**config.mk**
```make
export PLATFORM = ihp-sg13g2
export DESIGN_NAME = fetch_queue
export DESIGN_NICKNAME = d
export VERILOG_FILES = /design/src/rtl/fetch_pkg.sv /design/src/rtl/fetch_fifo.sv /design/src/rtl/fetch_queue.sv
export SDC_FILE = /design/constraint.sdc
export NUM_CORES = 1
export LEC_CHECK = 0
export BUFFER_PORTS_ARGS = -buffer_cell sg13g2_buf_2
export CAP_MARGIN = 30
export CELL_PAD_IN_SITES_DETAIL_PLACEMENT = 1
export CELL_PAD_IN_SITES_GLOBAL_PLACEMENT = 1
export CORE_AREA = 18 18 220 223
export DETAILED_ROUTE_END_ITERATION = 8
export DIE_AREA = 0 0 238 241
export GPL_TIMING_DRIVEN = 0
export PLACE_DENSITY = 0.76
export SLEW_MARGIN = 15
export SYNTH_ARGS = -nofsm -noshare
export SYNTH_HDL_FRONTEND = slang
export SYNTH_SLANG_ARGS = --single-unit
```
**constraint.sdc**
```tcl
create_clock -name clk -period 2.54 [get_ports clk]
set_clock_uncertainty 0.2 [all_clocks]
set_input_delay 0.381 -clock clk [delete_from_list [all_inputs] [get_ports clk]]
set_output_delay 0.381 -clock clk [all_outputs]
set_load 0.01 [all_outputs]
```
**src/rtl/fetch_pkg.sv**
```systemverilog
// Shared types and constants for the fetch queue: the reset PC default, the NOP
// word presented when the queue is empty, and the entry layout.
package fetch_pkg;

  localparam logic [31:0] RESET_PC_DEFAULT = 32'h0000_0000;
  localparam logic [31:0] NOP_INSTR        = 32'h0000_0013;

  typedef struct packed {
    logic [31:0] pc;
    logic [31:0] instr;
  } fq_entry_t;

endpackage

```
**src/rtl/fetch_fifo.sv**
```systemverilog
// Circular instruction buffer with push/pop/flush. DEPTH is a power of two, so
// the read and write pointers wrap naturally.
module fetch_fifo
  import fetch_pkg::*;
#(
  parameter int DEPTH = 2
) (
  input  logic                       clk,
  input  logic                       rst,
  input  logic                       push,
  input  logic                       pop,
  input  logic                       flush,
  input  fq_entry_t                  push_data,
  output fq_entry_t                  head,
  output logic [$clog2(DEPTH+1)-1:0] count
);

  localparam int PW = $clog2(DEPTH);

  fq_entry_t       mem [DEPTH];
  logic [PW-1:0]   wr_ptr;
  logic [PW-1:0]   rd_ptr;

  always_ff @(posedge clk or posedge rst) begin
    if (rst) begin
      wr_ptr <= '0;
      rd_ptr <= '0;
      count  <= '0;
    end else if (flush) begin
      // A pop coinciding with a flush needs no separate handling: the head
      // entry is consumed along with everything else.
      wr_ptr <= '0;
      rd_ptr <= '0;
      count  <= '0;
    end else begin
      if (push) wr_ptr <= wr_ptr + 1'b1;
      if (pop)  rd_ptr <= rd_ptr + 1'b1;
      case ({push, pop})
        2'b10:   count <= count + 1'b1;
        2'b01:   count <= count - 1'b1;
        default: count <= count;
      endcase
    end
  end

  always_ff @(posedge clk) begin
    if (push) mem[wr_ptr] <= push_data;
  end

  assign head = mem[rd_ptr];

endmodule

```
**src/rtl/fetch_queue.sv**
```systemverilog
// Instruction fetch front end: the PC drives a combinational instruction memory,
// fetched words are queued, and the head entry is presented to decode.
module fetch_queue
  import fetch_pkg::*;
#(
  parameter logic [31:0] RESET_PC = RESET_PC_DEFAULT,
  parameter int          DEPTH    = 2
) (
  input  logic        clk,
  input  logic        rst,
  output logic [31:0] imem_addr,
  input  logic [31:0] imem_rdata,
  output logic        id_valid,
  input  logic        id_ready,
  output logic [31:0] id_instr,
  output logic [31:0] id_pc,
  input  logic        br_taken,
  input  logic [31:0] br_target,
  output logic        misalign_err
);

  localparam int CW = $clog2(DEPTH + 1);

  logic [31:0]   pc;
  logic [CW-1:0] count;
  fq_entry_t     head;
  fq_entry_t     push_data;
  logic          pop;
  logic          push;

  assign pop       = id_valid && id_ready;
  // Redirect wins over a fetch in the same cycle.
  assign push      = ((count < CW'(DEPTH)) || pop) && !br_taken;
  assign push_data = '{pc: pc, instr: imem_rdata};

  always_ff @(posedge clk or posedge rst) begin
    if (rst) begin
      pc           <= RESET_PC;
      misalign_err <= 1'b0;
    end else if (br_taken) begin
      pc <= {br_target[31:2], 2'b00};
      if (br_target[1:0] != 2'b00) misalign_err <= 1'b1;
    end else if (push) begin
      pc <= pc + 32'd4;
    end
  end

  fetch_fifo #(.DEPTH(DEPTH)) u_fifo (
    .clk       (clk),
    .rst       (rst),
    .push      (push),
    .pop       (pop),
    .flush     (br_taken),
    .push_data (push_data),
    .head      (head),
    .count     (count)
  );

  assign imem_addr = pc;
  assign id_valid  = (count != '0);
  assign id_instr  = id_valid ? head.instr : NOP_INSTR;
  assign id_pc     = id_valid ? head.pc : 32'h0000_0000;

endmodule

```
# After elaboration in Yosys (flattened, before gate mapping)
# Memories as Yosys holds them, arrays and structs flattened.
# Index checks and enable logic that the tools add are counted.
[totals]
ff_bits = 37
ram_bits = 128
inputBits = 68
elab_cells = 36
n_memories = 1
[classes]
addsub = 5
order_cmp = 1
n_eq_ne = 2
mux = 12
n_reduce_logical = 10
[memory_table]
columns = ["name", "depth", "word_bits", "rd", "rd_ports_with_merged_regs", "write_ports", "line", "source"]
rows = [
  ["u_fifo.mem", 2, 64, 1, 0, 1, "fetch_fifo.sv:20", "fq_entry_t mem [DEPTH];"],
]
[op_table]
columns = ["cell", "n"]
rows = [
  ["two-way mux 32 bit", 4],
  ["adder 32 x 3 -> 32 bit, second input constant", 1],
  ["nonzero test 2 bit", 4],
  ["two-way mux 1 bit", 6],
  ["case mux 2 bit (2 select lines)", 1],
  ["nonzero test 3 bit", 1],
  ["adder 1 bit, second input constant", 2],
  ["adder 2 x 1 -> 2 bit, second input constant", 1],
  ["equality test 2 x 1 -> 1 bit, second input constant", 1],
  ["equality test 2 bit, second input constant", 1],
  ["logical AND 1 bit", 2],
  ["< comparator 2 bit, second input constant", 1],
  ["two-way mux 2 bit", 1],
  ["AND reduction 2 bit", 1],
  ["subtractor 2 x 1 -> 2 bit, second input constant", 1],
  ["zero test 1 bit", 1],
  ["logical OR 1 bit", 1],
]

# Longest topological paths before layout
# Gate-level depths: netlist (run 1).
[logic_depth]
depth_word = 7
depth_mapped = 8

# Hierarchy
# From an unflattened synthesis (run 1), not the netlist that was laid out.
[hier_totals]
cells_unflattened = 643
hier_area_um2 = 14692.9
[by_module_without_submodules]
columns = ["mod", "instances", "cells_per_inst", "area_each_um2", "seq_area_each_um2"]
rows = [
  ["fetch_fifo", 1, 363, 10732.1, 6466.5],
  ["fetch_queue", 1, 280, 3960.8, 1518.7],
]

# Worst setup path after synthesis (run 1)
# OpenSTA, ideal clock, no wires.
[synth_timing]
path_kind = "input to register"
startpoint = "input id_ready"
endpoint = "register pc[11], in the netlist imem_addr[11]"
setup_time_ns = 0.128
arrival_time_ns = 1.185
path_slack_ns = 1.027
stages = 8
path_cell_list = "nand2b_1 buf_2 and3_1 buf_4 buf_2 nand4_1 xor2_1 o21ai_1"
[synth_between]
elab_chain_cells = 4
[synth_rtl]
columns = ["item", "line", "source"]
rows = [
  ["start, declared", "fetch_queue.sv:14", "input logic id_ready,"],
  ["logical AND 1 bit", "fetch_queue.sv:31", "assign pop = id_valid && id_ready;"],
  ["logical OR 1 bit", "fetch_queue.sv:33", "assign push = ((count < CW'(DEPTH)) || pop) && !br_taken;"],
  ["logical AND 1 bit", "fetch_queue.sv:33", ""],
  ["nonzero test 2 bit (no line)", "n/a", ""],
  ["end signal, assigned", "fetch_queue.sv:41", "pc <= {br_target[31:2], 2'b00};"],
  ["end signal, assigned", "fetch_queue.sv:44", "pc <= pc + 32'd4;"],
  ["end, declared", "fetch_queue.sv:24", "logic [31:0] pc;"],
]
# Every way passes these cells.
# A chain may end at the register's enable or synchronous reset.

# Worst setup path after layout (run 1)
[layout_timing]
startpoint = "register u_fifo.count[1]"
endpoint = "output id_instr[27]"
[layout_between]
elab_chain_cells = 2
[layout_rtl]
columns = ["item", "line", "source"]
rows = [
  ["start, declared", "fetch_fifo.sv:15", "output logic [$clog2(DEPTH+1)-1:0] count"],
  ["start signal, assigned", "fetch_fifo.sv:39", "2'b10: count <= count + 1'b1;"],
  ["start signal, assigned", "fetch_fifo.sv:40", "2'b01: count <= count - 1'b1;"],
  ["start signal, assigned", "fetch_fifo.sv:41", "default: count <= count;"],
  ["nonzero test 2 bit", "fetch_queue.sv:60", "assign id_valid = (count != '0);"],
  ["two-way mux 32 bit", "fetch_queue.sv:61", "assign id_instr = id_valid ? head.instr : NOP_INSTR;"],
  ["end, declared", "fetch_queue.sv:15", "output logic [31:0] id_instr,"],
]
# Every way passes these cells.

==> run metrics, run 1 <==
n_taps 0; largest net degree at the start of global routing 17; Final GP Congestion between 0.5 and 0.6; GRT overflow 0; Critical Path RT 1.96 ns; synthesized area per cell between 15 and 20 µm²; critical path, cell by cell nor2_1 > buf_1 > buf_1 > buf_2 > buf_1 > buf_2 > a21oi_1 > buf_2; final hold violations 0; Lkg Pwr roughly 1.4 µW; RSZ-0062 raised after global routing false; reg2reg end u_fifo.mem[1][46]$_DFFE_PP_; slowest CP cell buf_1; Max VDD drop between 0.01 and 0.015 V; CTS tree done; Layout Cells excl Fill roughly 1100; Setup crit start kind flop; Max-cap violations 0; Util after Layout 0.475; Least-Margin Pin Slew about 0.3 ns; Cells after Synth approximately 710; DRC viols 0; #FFs+latches synth ~160; clk slew on worst S/H paths approximately 0.030 ns; # clock sinks around 160; HPWL after DPL roughly 27000 µm; DIE WIDTH between 200 and 250 µm; remaining antenna violation count 0; CTS HTree Levels 5; fmax ~430 MHz; Syn Std Cell Area between 10000 and 15000 µm²; drt first pass iters 4; Overall Power approximately 8200 µW; Area growth, synth to finish 36.4%; Power Density roughly 430 nW/µm²; I/O Buffers 160; Die ar. 57400 µm²; Boundary Pins between 150 and 200; first-pass GRT wire length about 53000 µm; Max-slew headroom 0.877; Setup crit end kind primary output; R2R setup slack about 0.67 ns; Hold EP imem_addr[28]$_DFFE_PP0P_; fraction of layout cells with a size suffix above 1 0.202; failing checks fanout limit; post-CTS setup buffers 0; drt total wl about 35000 µm; sequential element share of the synthesized area 0.553; gr usage total 0.0815; Hold Crit Start br_target[28]; fin crit share 0.906; clock latency on the worst-skew pair 0.37 ns; CP max FO 8; Distinct cells, synth 30; max-fanout violation count 1; Setup violations, final 0; Tmin final between 2 and 2.5 ns; Total Nets Final 1218; hold crit path type primary input to flop; Via-to-Cell Ratio approximately 5.4; area of the core between 40000 and 50000 µm²; Initial Util 0.349; cell depth of the worst flop-to-flop path 8; Wirelength per Cell 30.8 µm; Synth Warn # 1; Die Ht ~240 µm; maximum buffer depth of the clock tree 3; total clock buffers created by CTS between 40 and 50; Post-Place Setup Slack between 0.3 and 0.4 ns; CP peak stage delay roughly 0.22 ns; # rows 53; CTS root buf buf_8; worst endpoint data arrival time 1.72 ns; WHS Path Cells 3; outcome finished, violations left; Final WS setup ~0.24 ns; vias post-DR 6206; FF-to-FF Start u_fifo.count[1]$_DFFE_PP0P_; initial antenna violation count 0; critical path type flop to primary output; Fillers about 2700; vias in the first global route 6999; 1st-iter DRT viols between 200 and 250; Placed Cells between 1000 and 1500; Setup TNS 0 ns; Slew Limit Fails 0; Ant. Diodes 0
[worst max-delay path by stage]
stage | startpoint | to | slack, ns | cells after the start
final | u_fifo.count[1]$_DFFE_PP0P_ | id_instr[27] | 0.24 | 8
after global routing | u_fifo.count[1]$_DFFE_PP0P_ | id_instr[28] | 0.02 | 8
after CTS | u_fifo.count[1]$_DFFE_PP0P_ | id_instr[28] | 0.02 | 8
after detailed placement | u_fifo.rd_ptr$_DFFE_PP0P_ | id_instr[28] | 0.34 | 8
after global placement | u_fifo.rd_ptr$_DFFE_PP0P_ | id_pc[16] | 0.58 | 6
after floorplan | id_ready | imem_addr[11]$_DFFE_PP0P_ | 1.03 | 8
[layout make-up]
class	instances	area (µm²)	share of cell area
multi-input cells	477	5520	0.287
clock buffers	49	1500	0.0783
inverters	6	32.7	0.00170
repair buffers	262	2710	0.141
plain buffers	67	720	0.0375
clock inverters	1	5.44	0.000283
flip-flops and latches	159	7790	0.406
tie cells	128	929	0.0484
[logic make-up after synthesis]
family | synth area share
AOI/OAI and AO/OA | 0.0597
xor gates and xnor gates | 0.0299
buffers and inverters | 0.0540
DFF | 0.553
muxes | 0.160
other | 0.00103
and+or+nand+nor | 0.142
[routing by layer]
metal	vias to the layer above	global-route usage	routed length (µm)
Metal1	3293	-	-
Metal2	2859	0.199	18900
Metal3	54	0.134	16100
Metal4	0	0	295
Metal5	-	0	0
[metrics by stage]
stage / area (µm²) / hold slack, ns
3_5_place_dp: 16800 / 0.0814
6_report: 19200 / 0.0129
5_1_grt: 19200 / 0.000435
4_1_cts: 19200 / 0.000519
3_3_place_gp: 16400 / 0.0734
2_1_floorplan: 15000 / 0.0627
[what timing repair did]
item / in CTS / in global routing
resized for setup: 1 / 3
hold endpoints to repair: 68 / 3
endpoints found under the setup margin: 13 / 28
hold buffers: 54 / 2
[worst max-delay path, delay by kind of cell (launching register included)]
family	cells	cell delay, ns
AO/OA/AOI/OAI	1	0.07
buffers and inverters	6	1.01
AND/OR/NAND/NOR	1	0.06
flip-flops	1	0.20
[placed cells by master, fill, tap and decap left out, types with 16 or more instances in the layout]
master	count
buf_1	94
mux2_1	122
buf_16	18
tiehi	124
buf_2	166
dfrbpq_1	158
dlygate4sd3_1	56
nand4_1	16
nand2_1	102
o21ai_1	31
nand2b_1	66
a21oi_1	60
buf_8	41
[cell usage after synthesis (all sizes together)]
library cell / number / share of area
nand4: 16 / 0.012
nor4: 5 / 0.0046
xor2: 14 / 0.014
nor2b: 2 / 0.0013
nand3: 11 / 0.0071
nand2b: 66 / 0.043
mux2: 124 / 0.16
nor2: 8 / 0.0041
nor3: 6 / 0.0039
a21oi: 60 / 0.039
tiehi: 1 / 0.00052
tielo: 1 / 0.00052
buf: 68 / 0.052
and3: 3 / 0.0027
nand3b: 1 / 0.00090
and2: 6 / 0.0039
o21ai: 31 / 0.020
nand2: 102 / 0.053
inv: 6 / 0.0023
or4: 2 / 0.0021
dfrbpq: 159 / 0.55
a221oi: 1 / 0.0010
xnor2: 15 / 0.015
and4: 4 / 0.0041
[state kept, by name, summed over array words and instances, names as in the netlist]
signal / count
u_fifo.mem: 124
u_fifo.wr_ptr: 1
misalign_err: 1
u_fifo.count: 2
imem_addr: 30
u_fifo.rd_ptr: 1
[report_power, final]
group | total (µW) | internal (µW) | switching [µW]
sequential | 4270 | 4060 | 211
combinational | 1200 | 654 | 542
clock | 2720 | 1870 | 851
(Power assumes the default switching activity.)
==> run 2, diff against run 1 <==
Settings changed: REMOVE_ABC_BUFFERS set to 1.
==> run 2 against run 1 <==
The flow still finishes with violations (fanout limit). Non-clock buffer count is 33 lower. Sequential power hardly changed. Worst hold slack better by 0.011 ns. Maximum frequency is 1.8% higher. Utilization is 1.1 points lower. Sequential share of layout area is 0.97 points higher. First-iteration DRC count is 4.0% lower. Sequential cell count stayed put. Routed wire length is 7.3% lower.
==> run metrics, run 2 (synthesis results as in run 1) <==
hold crit path type primary input to flop (unchanged); Area growth, synth to finish 33.2% (was 36.4%); reg2reg end u_fifo.mem[1][46]$_DFFE_PP_ (unchanged); Placed Cells 1007 (was 1044); first-pass GRT wire length 50000 µm (was 53000 µm); Layout Cells excl Fill 1116 (was 1149); Fillers 2652 (was 2661); FF-to-FF Start u_fifo.count[1]$_DFFE_PP0P_ (unchanged); clock latency on the worst-skew pair 0.37 ns (about the same); # rows 53 (unchanged); clk slew on worst S/H paths 0.03 ns (about the same); commonest non-fill, non-tap cell in the layout buf_2 (unchanged); Setup violations, final 0 (unchanged); Max-cap violations 0 (unchanged); HPWL after DPL 24700 µm (was 26900 µm); gr usage total 0.0755 (was 0.0815); area of the multi-input gates 5520 µm² (unchanged); CTS resizes 0 (was 1); Least-Margin Pin Slew 0.533 ns (was 0.309 ns); Most flops, register u_fifo.mem (unchanged); fraction of layout cells with a size suffix above 1 0.191 (was 0.202); Max VDD drop 0.00455 V (was 0.0116 V); CP max FO 8 (unchanged); Die Ht 241 µm (unchanged); Max-slew headroom 0.788 (was 0.877); CTS Hold Buffers Added 55 (was 54); Hold EP u_fifo.mem[1][1]$_DFFE_PP_ (was imem_addr[28]$_DFFE_PP0P_); cell depth of the worst flop-to-flop path 6 (was 8); Worst path most repeated cell buf_1; Final GP Congestion 0.536 (about the same); Lkg Pwr 1.40 µW (was 1.37 µW); failing checks fanout limit (unchanged); vias in the first global route 6727 (was 6999); Via-to-Cell Ratio 5.41 (was 5.40); area of the core 40400 µm² (unchanged); final hold violations 0 (unchanged); Total Nets Final 1185 (was 1218); DIE WIDTH 238 µm (unchanged); maximum buffer depth of the clock tree 3 (unchanged); Initial Util 0.349 (unchanged); Ant. Diodes 0 (unchanged); Boundary Pins 166 (unchanged); drt total wl 32800 µm (was 35300 µm); Power Density 433 nW/µm² (was 426 nW/µm²); post-CTS setup buffers 0 (unchanged); n_taps 0 (unchanged); Hold Crit Start imem_rdata[1] (was br_target[28]); Setup crit start kind flop (unchanged); Die ar. 57400 µm² (unchanged); Setup crit end kind primary output (unchanged); worst endpoint data arrival time 1.68 ns (was 1.72 ns); critical path type flop to primary output (unchanged); fin crit share 0.890 (was 0.906); max-fanout violation count 1 (unchanged); I/O Buffers 161 (was 160); total clock buffers created by CTS 49 (unchanged); Setup crit start u_fifo.count[1]$_DFFE_PP0P_ (unchanged); CTS HTree Levels 5 (unchanged); slowest CP cell buf_1 (unchanged); GRT overflow 0 (unchanged); CTS tree done (unchanged); outcome finished, violations left (unchanged); WHS Path Cells 2 (was 3); Storage cell area 7790 µm² (about the same); CTS root buf buf_8 (unchanged); RSZ-0062 raised after global routing false (unchanged); Util after Layout 0.464 (was 0.475); Wirelength per Cell 29.3 µm (was 30.8 µm); drt first pass iters 4 (unchanged); critical path, cell by cell nor2_1 > buf_1 > buf_1 > buf_1 > inv_1 > nand3_1 > buf_2 (was nor2_1 > buf_1 > buf_1 > buf_2 > buf_1 > buf_2 > a21oi_1 > buf_2); R2R setup slack 0.68 ns (was 0.67 ns); fmax 442 MHz (was 435 MHz); # clock sinks 159 (unchanged); remaining antenna violation count 0 (unchanged); Tmin final 2.26 ns (was 2.30 ns); largest net degree at the start of global routing 17 (unchanged); CP peak stage delay 0.25 ns (was 0.22 ns); Critical Path RT 1.96 ns (about the same); DRC viols 0 (unchanged); 1st-iter DRT viols 216 (was 225); initial antenna violation count 0 (unchanged); most frequent cells in the layout buf_2, dfrbpq_1, tiehi (unchanged); vias post-DR 6038 (was 6206); number of flip-flops in the largest register 124 (unchanged); Slew Limit Fails 0 (unchanged)
## run 2: worst max-delay path, delay by kind of cell (launching register included)
| family | cells | cell delay (ns) |
|---|---|---|
| buffers and inverters | 5 | 0.91 |
| DFF | 1 | 0.20 |
| and+or+nand+nor | 2 | 0.20 |
## run 2: where the power goes
| group | switching, µW | internal [µW] |
|---|---|---|
| Sequential | 217 | 4060 |
| Combinational | 502 | 616 |
| Clock | 857 | 1870 |
## run 2: layer usage
layer,track usage,wire length [µm]
Metal2,0.183,17400
Metal3,0.125,15000
Metal4,0.000381,324
Metal5,0,16
## run 2: area by class of cell
type / instances / area share
flip-flops and latches: 159 / 0.415
clock buffers: 49 / 0.0802
inverters: 6 / 0.00174
clock inverters: 1 / 0.000290
multi-input cells: 477 / 0.294
repair buffers: 296 / 0.159
tie cells: 128 / 0.0495
## run 2: how the worst max path moves through the flow
stage / to / slack, ns / depth (start not counted)
CTS: id_instr[1] / 0.18 / 7
floorplan: u_fifo.mem[0][46]$_DFFE_PP_ / -1.61 / 3
global route: id_instr[1] / 0.06 / 7
detailed placement: u_fifo.mem[0][59]$_DFFE_PP_ / 0.09 / 8
finish: id_instr[1] / 0.28 / 7
global placement: u_fifo.mem[0][46]$_DFFE_PP_ / -4.40 / 3
## run 2: through the flow
| step | cell area [µm²] | TNS (ns) | hold slack, ns | worst slack, ns | total power (µW) |
|---|---|---|---|---|---|
| after floorplan | 14300 | -134.99 | 0.0627 | -1.61 | 5000 |
| after global placement | 15700 | -499.25 | 0.0742 | -4.40 | 5530 |
| after detailed placement | 16300 | 0 | 0.0802 | 0.0922 | 5380 |
| after CTS | 18700 | 0 | 0.000496 | 0.179 | 8190 |
| after global routing | 18800 | 0 | 0.00191 | 0.0571 | 8460 |
| final | 18800 | 0 | 0.0235 | 0.280 | 8120 |
==> run 3, diff against run 2 <==
Settings changed: BUFFER_PORTS_ARGS -buffer_cell sg13g2_buf_2 to not set, DONT_BUFFER_PORTS set to 1, PLACE_DENSITY 0.76 to 0.7.
==> run 3 against run 2 <==
The run still ends with fanout limit unresolved. Non-clock buffer count shrank 155. Register-to-register slack lost 0.29 ns. Count of clock-buffer cells in the layout is the same. Combinational power shrank 17%. Global-route usage shrank 0.13 points. Via count shrank 9.1%. Critical path type is now flop to flop. Highest routed layer is now Metal4.
==> run metrics, run 3 (synthesis results as in run 1) <==
RSZ-0062 raised after global routing false (unchanged); initial antenna violation count 0 (unchanged); CP max FO 8 (unchanged); Tmin final 2.15 ns (was 2.26 ns); Ant. Diodes 0 (unchanged); Die ar. 57400 µm² (unchanged); Initial Util 0.349 (unchanged); R2R setup slack 0.39 ns (was 0.68 ns); Overall Power 7950 µW (was 8120 µW); most frequent cells in the layout dfrbpq_1, tiehi, mux2_1 (was buf_2, dfrbpq_1, tiehi); fraction of layout cells with a size suffix above 1 0.0541 (was 0.191); CTS resizes 0 (unchanged); Area growth, synth to finish 23.6% (was 33.2%); outcome finished, violations left (unchanged); worst endpoint data arrival time 2.20 ns (was 1.68 ns); placed cell area 14700 µm² (was 16300 µm²); Hold Crit Start br_taken (was imem_rdata[1]); CTS tree done (unchanged); Setup crit start kind flop (unchanged); commonest non-fill, non-tap cell in the layout dfrbpq_1 (was buf_2); first-pass GRT wire length 47900 µm (was 50000 µm); Wirelength per Cell 33.4 µm (was 29.3 µm); area of the core 40400 µm² (unchanged); total clock buffers created by CTS 49 (unchanged); CTS root buf buf_8 (unchanged); # clock sinks 159 (unchanged); n_taps 0 (unchanged); Hold EP imem_addr[31]$_DFFE_PP0P_ (was u_fifo.mem[1][1]$_DFFE_PP_); maximum buffer depth of the clock tree 3 (unchanged); clk slew on worst S/H paths 0.03 ns (about the same); Boundary Pins 166 (unchanged); slowest CP cell dlygate4sd3_1 (was buf_1); Slew Limit Fails 0 (unchanged); Final GP Congestion 0.548 (was 0.536); clock latency on the worst-skew pair 0.37 ns (about the same); HPWL after DPL 23200 µm (was 24700 µm); CTS HTree Levels 5 (unchanged); Via-to-Cell Ratio 5.71 (was 5.41); vias in the first global route 6115 (was 6727); Max-cap violations 0 (unchanged); CTS Hold Buffers Added 67 (was 55); GRT overflow 0 (unchanged); Max VDD drop 0.00806 V (was 0.00455 V); Largest delay share family, worst path buffers and inverters (unchanged); WHS Path Cells 3 (was 2); post-CTS setup buffers 0 (unchanged); CP peak stage delay 0.38 ns (was 0.25 ns); drt total wl 32100 µm (was 32800 µm); 1st-iter DRT viols 221 (was 216); Die Ht 241 µm (unchanged); Worst Path Buf+Inv 3 (was 5); gr usage total 0.0741 (was 0.0755); vias post-DR 5487 (was 6038); failing checks fanout limit (unchanged); critical path, cell by cell and4_1 > buf_1 > buf_1 > nand3_1 > xor2_1 > o21ai_1 > dlygate4sd3_1 (was nor2_1 > buf_1 > buf_1 > buf_1 > inv_1 > nand3_1 > buf_2); fin crit share 0.847 (was 0.890); Most flops, register u_fifo.mem (unchanged); cell depth of the worst flop-to-flop path 7 (was 6); remaining antenna violation count 0 (unchanged); Lkg Pwr 1.48 µW (was 1.40 µW); FF-to-FF Start imem_addr[10]$_DFFE_PP0P_ (was u_fifo.count[1]$_DFFE_PP0P_); cell area after layout 17400 µm² (was 18800 µm²); Max-slew headroom 0.803 (was 0.788); Worst path most repeated cell buf_1 (unchanged); Setup crit end kind flop (was primary output); Least-Margin Pin Slew 0.493 ns (was 0.533 ns); DRC viols 0 (unchanged); Critical Path RT 2.59 ns (was 1.96 ns); fmax 465 MHz (was 442 MHz); Total Nets Final 1030 (was 1185); largest net degree at the start of global routing 66 (was 17); drt first pass iters 5 (was 4); hold crit path type primary input to flop (unchanged); number of flip-flops in the largest register 124 (unchanged); final hold violations 0 (unchanged); I/O Buffers 0 (was 161); Power Density 457 nW/µm² (was 433 nW/µm²); Setup violations, final 0 (unchanged); reg2reg end imem_addr[17]$_DFFE_PP0P_ (was u_fifo.mem[1][46]$_DFFE_PP_); DIE WIDTH 238 µm (unchanged); # rows 53 (unchanged); max-fanout violation count 1 (unchanged); critical path type flop to flop (was flop to primary output)
[run 3: cell types whose count changed in the layout (fill, tap and decap cells not counted)]
| cell | before | now |
|---|---|---|
| dlygate4sd3_1 | 59 | 67 |
| buf_2 | 161 | 0 |
| buf_1 | 76 | 74 |
[run 3: worst register-to-register path, stage delays in order, from the launching register on]
cell	delay, ns
dfrbpq_1	0.32
and4_1	0.23
buf_1	0.17
buf_1	0.21
nand3_1	0.27
xor2_1	0.16
o21ai_1	0.09
dlygate4sd3_1	0.38
[run 3: power by group]
group / total (µW) / switching (µW) / internal [µW]
Sequential: 4300 / 234 / 4060
Combinational: 933 / 441 / 492
Clock: 2720 / 855 / 1870
[run 3: worst max-delay path by stage]
stage                                            from                          end  slack, ns  depth (start not counted)
after global placement                       br_taken  u_fifo.mem[0][46]$_DFFE_PP_      -3.91                          2
final                       imem_addr[10]$_DFFE_PP0P_    imem_addr[17]$_DFFE_PP0P_       0.39                          7
after floorplan                              id_ready  u_fifo.mem[0][46]$_DFFE_PP_      -1.61                          3
after CTS                                    br_taken    imem_addr[31]$_DFFE_PP0P_       0.23                          4
after global routing      u_fifo.count[1]$_DFFE_PP0P_                    id_pc[27]       0.17                          5
after detailed placement                     id_ready  u_fifo.mem[1][31]$_DFFE_PP_       0.20                          7
[run 3: area by class of cell]
type | count | area, µm²
Clock buffer | 49 | 1500
Clock inverter | 1 | 5.44
Fill cell | 2632 | 23000
Inverter | 6 | 32.7
Multi-Input combinational cell | 477 | 5520
Sequential cell | 159 | 7790
Tie cell | 128 | 929
Timing Repair Buffer | 141 | 1630
[run 3: per-stage QoR]
stage / hold slack [ns] / setup TNS, ns / setup slack (ns) / instances / util
detailed placement: 0.0783 / 0 / 0.197 / 832 / 0.364
global route: 0.0715 / 0 / 0.171 / 961 / 0.431
global placement: 0.0748 / -456.78 / -3.91 / 770 / 0.353
CTS: 0.0518 / 0 / 0.232 / 949 / 0.429
floorplan: 0.0627 / -134.99 / -1.61 / 770 / -
finish: 0.0808 / 0 / 0.389 / 961 / 0.431
[run 3: per-layer routing]
metal / global-route usage / vias to the layer above / wire [µm]
Metal5: 0 / - / 0
Metal4: 0.0000761 / 0 / 194
Metal3: 0.124 / 40 / 15100
Metal2: 0.179 / 2541 / 16800
Metal1: - / 2906 / -
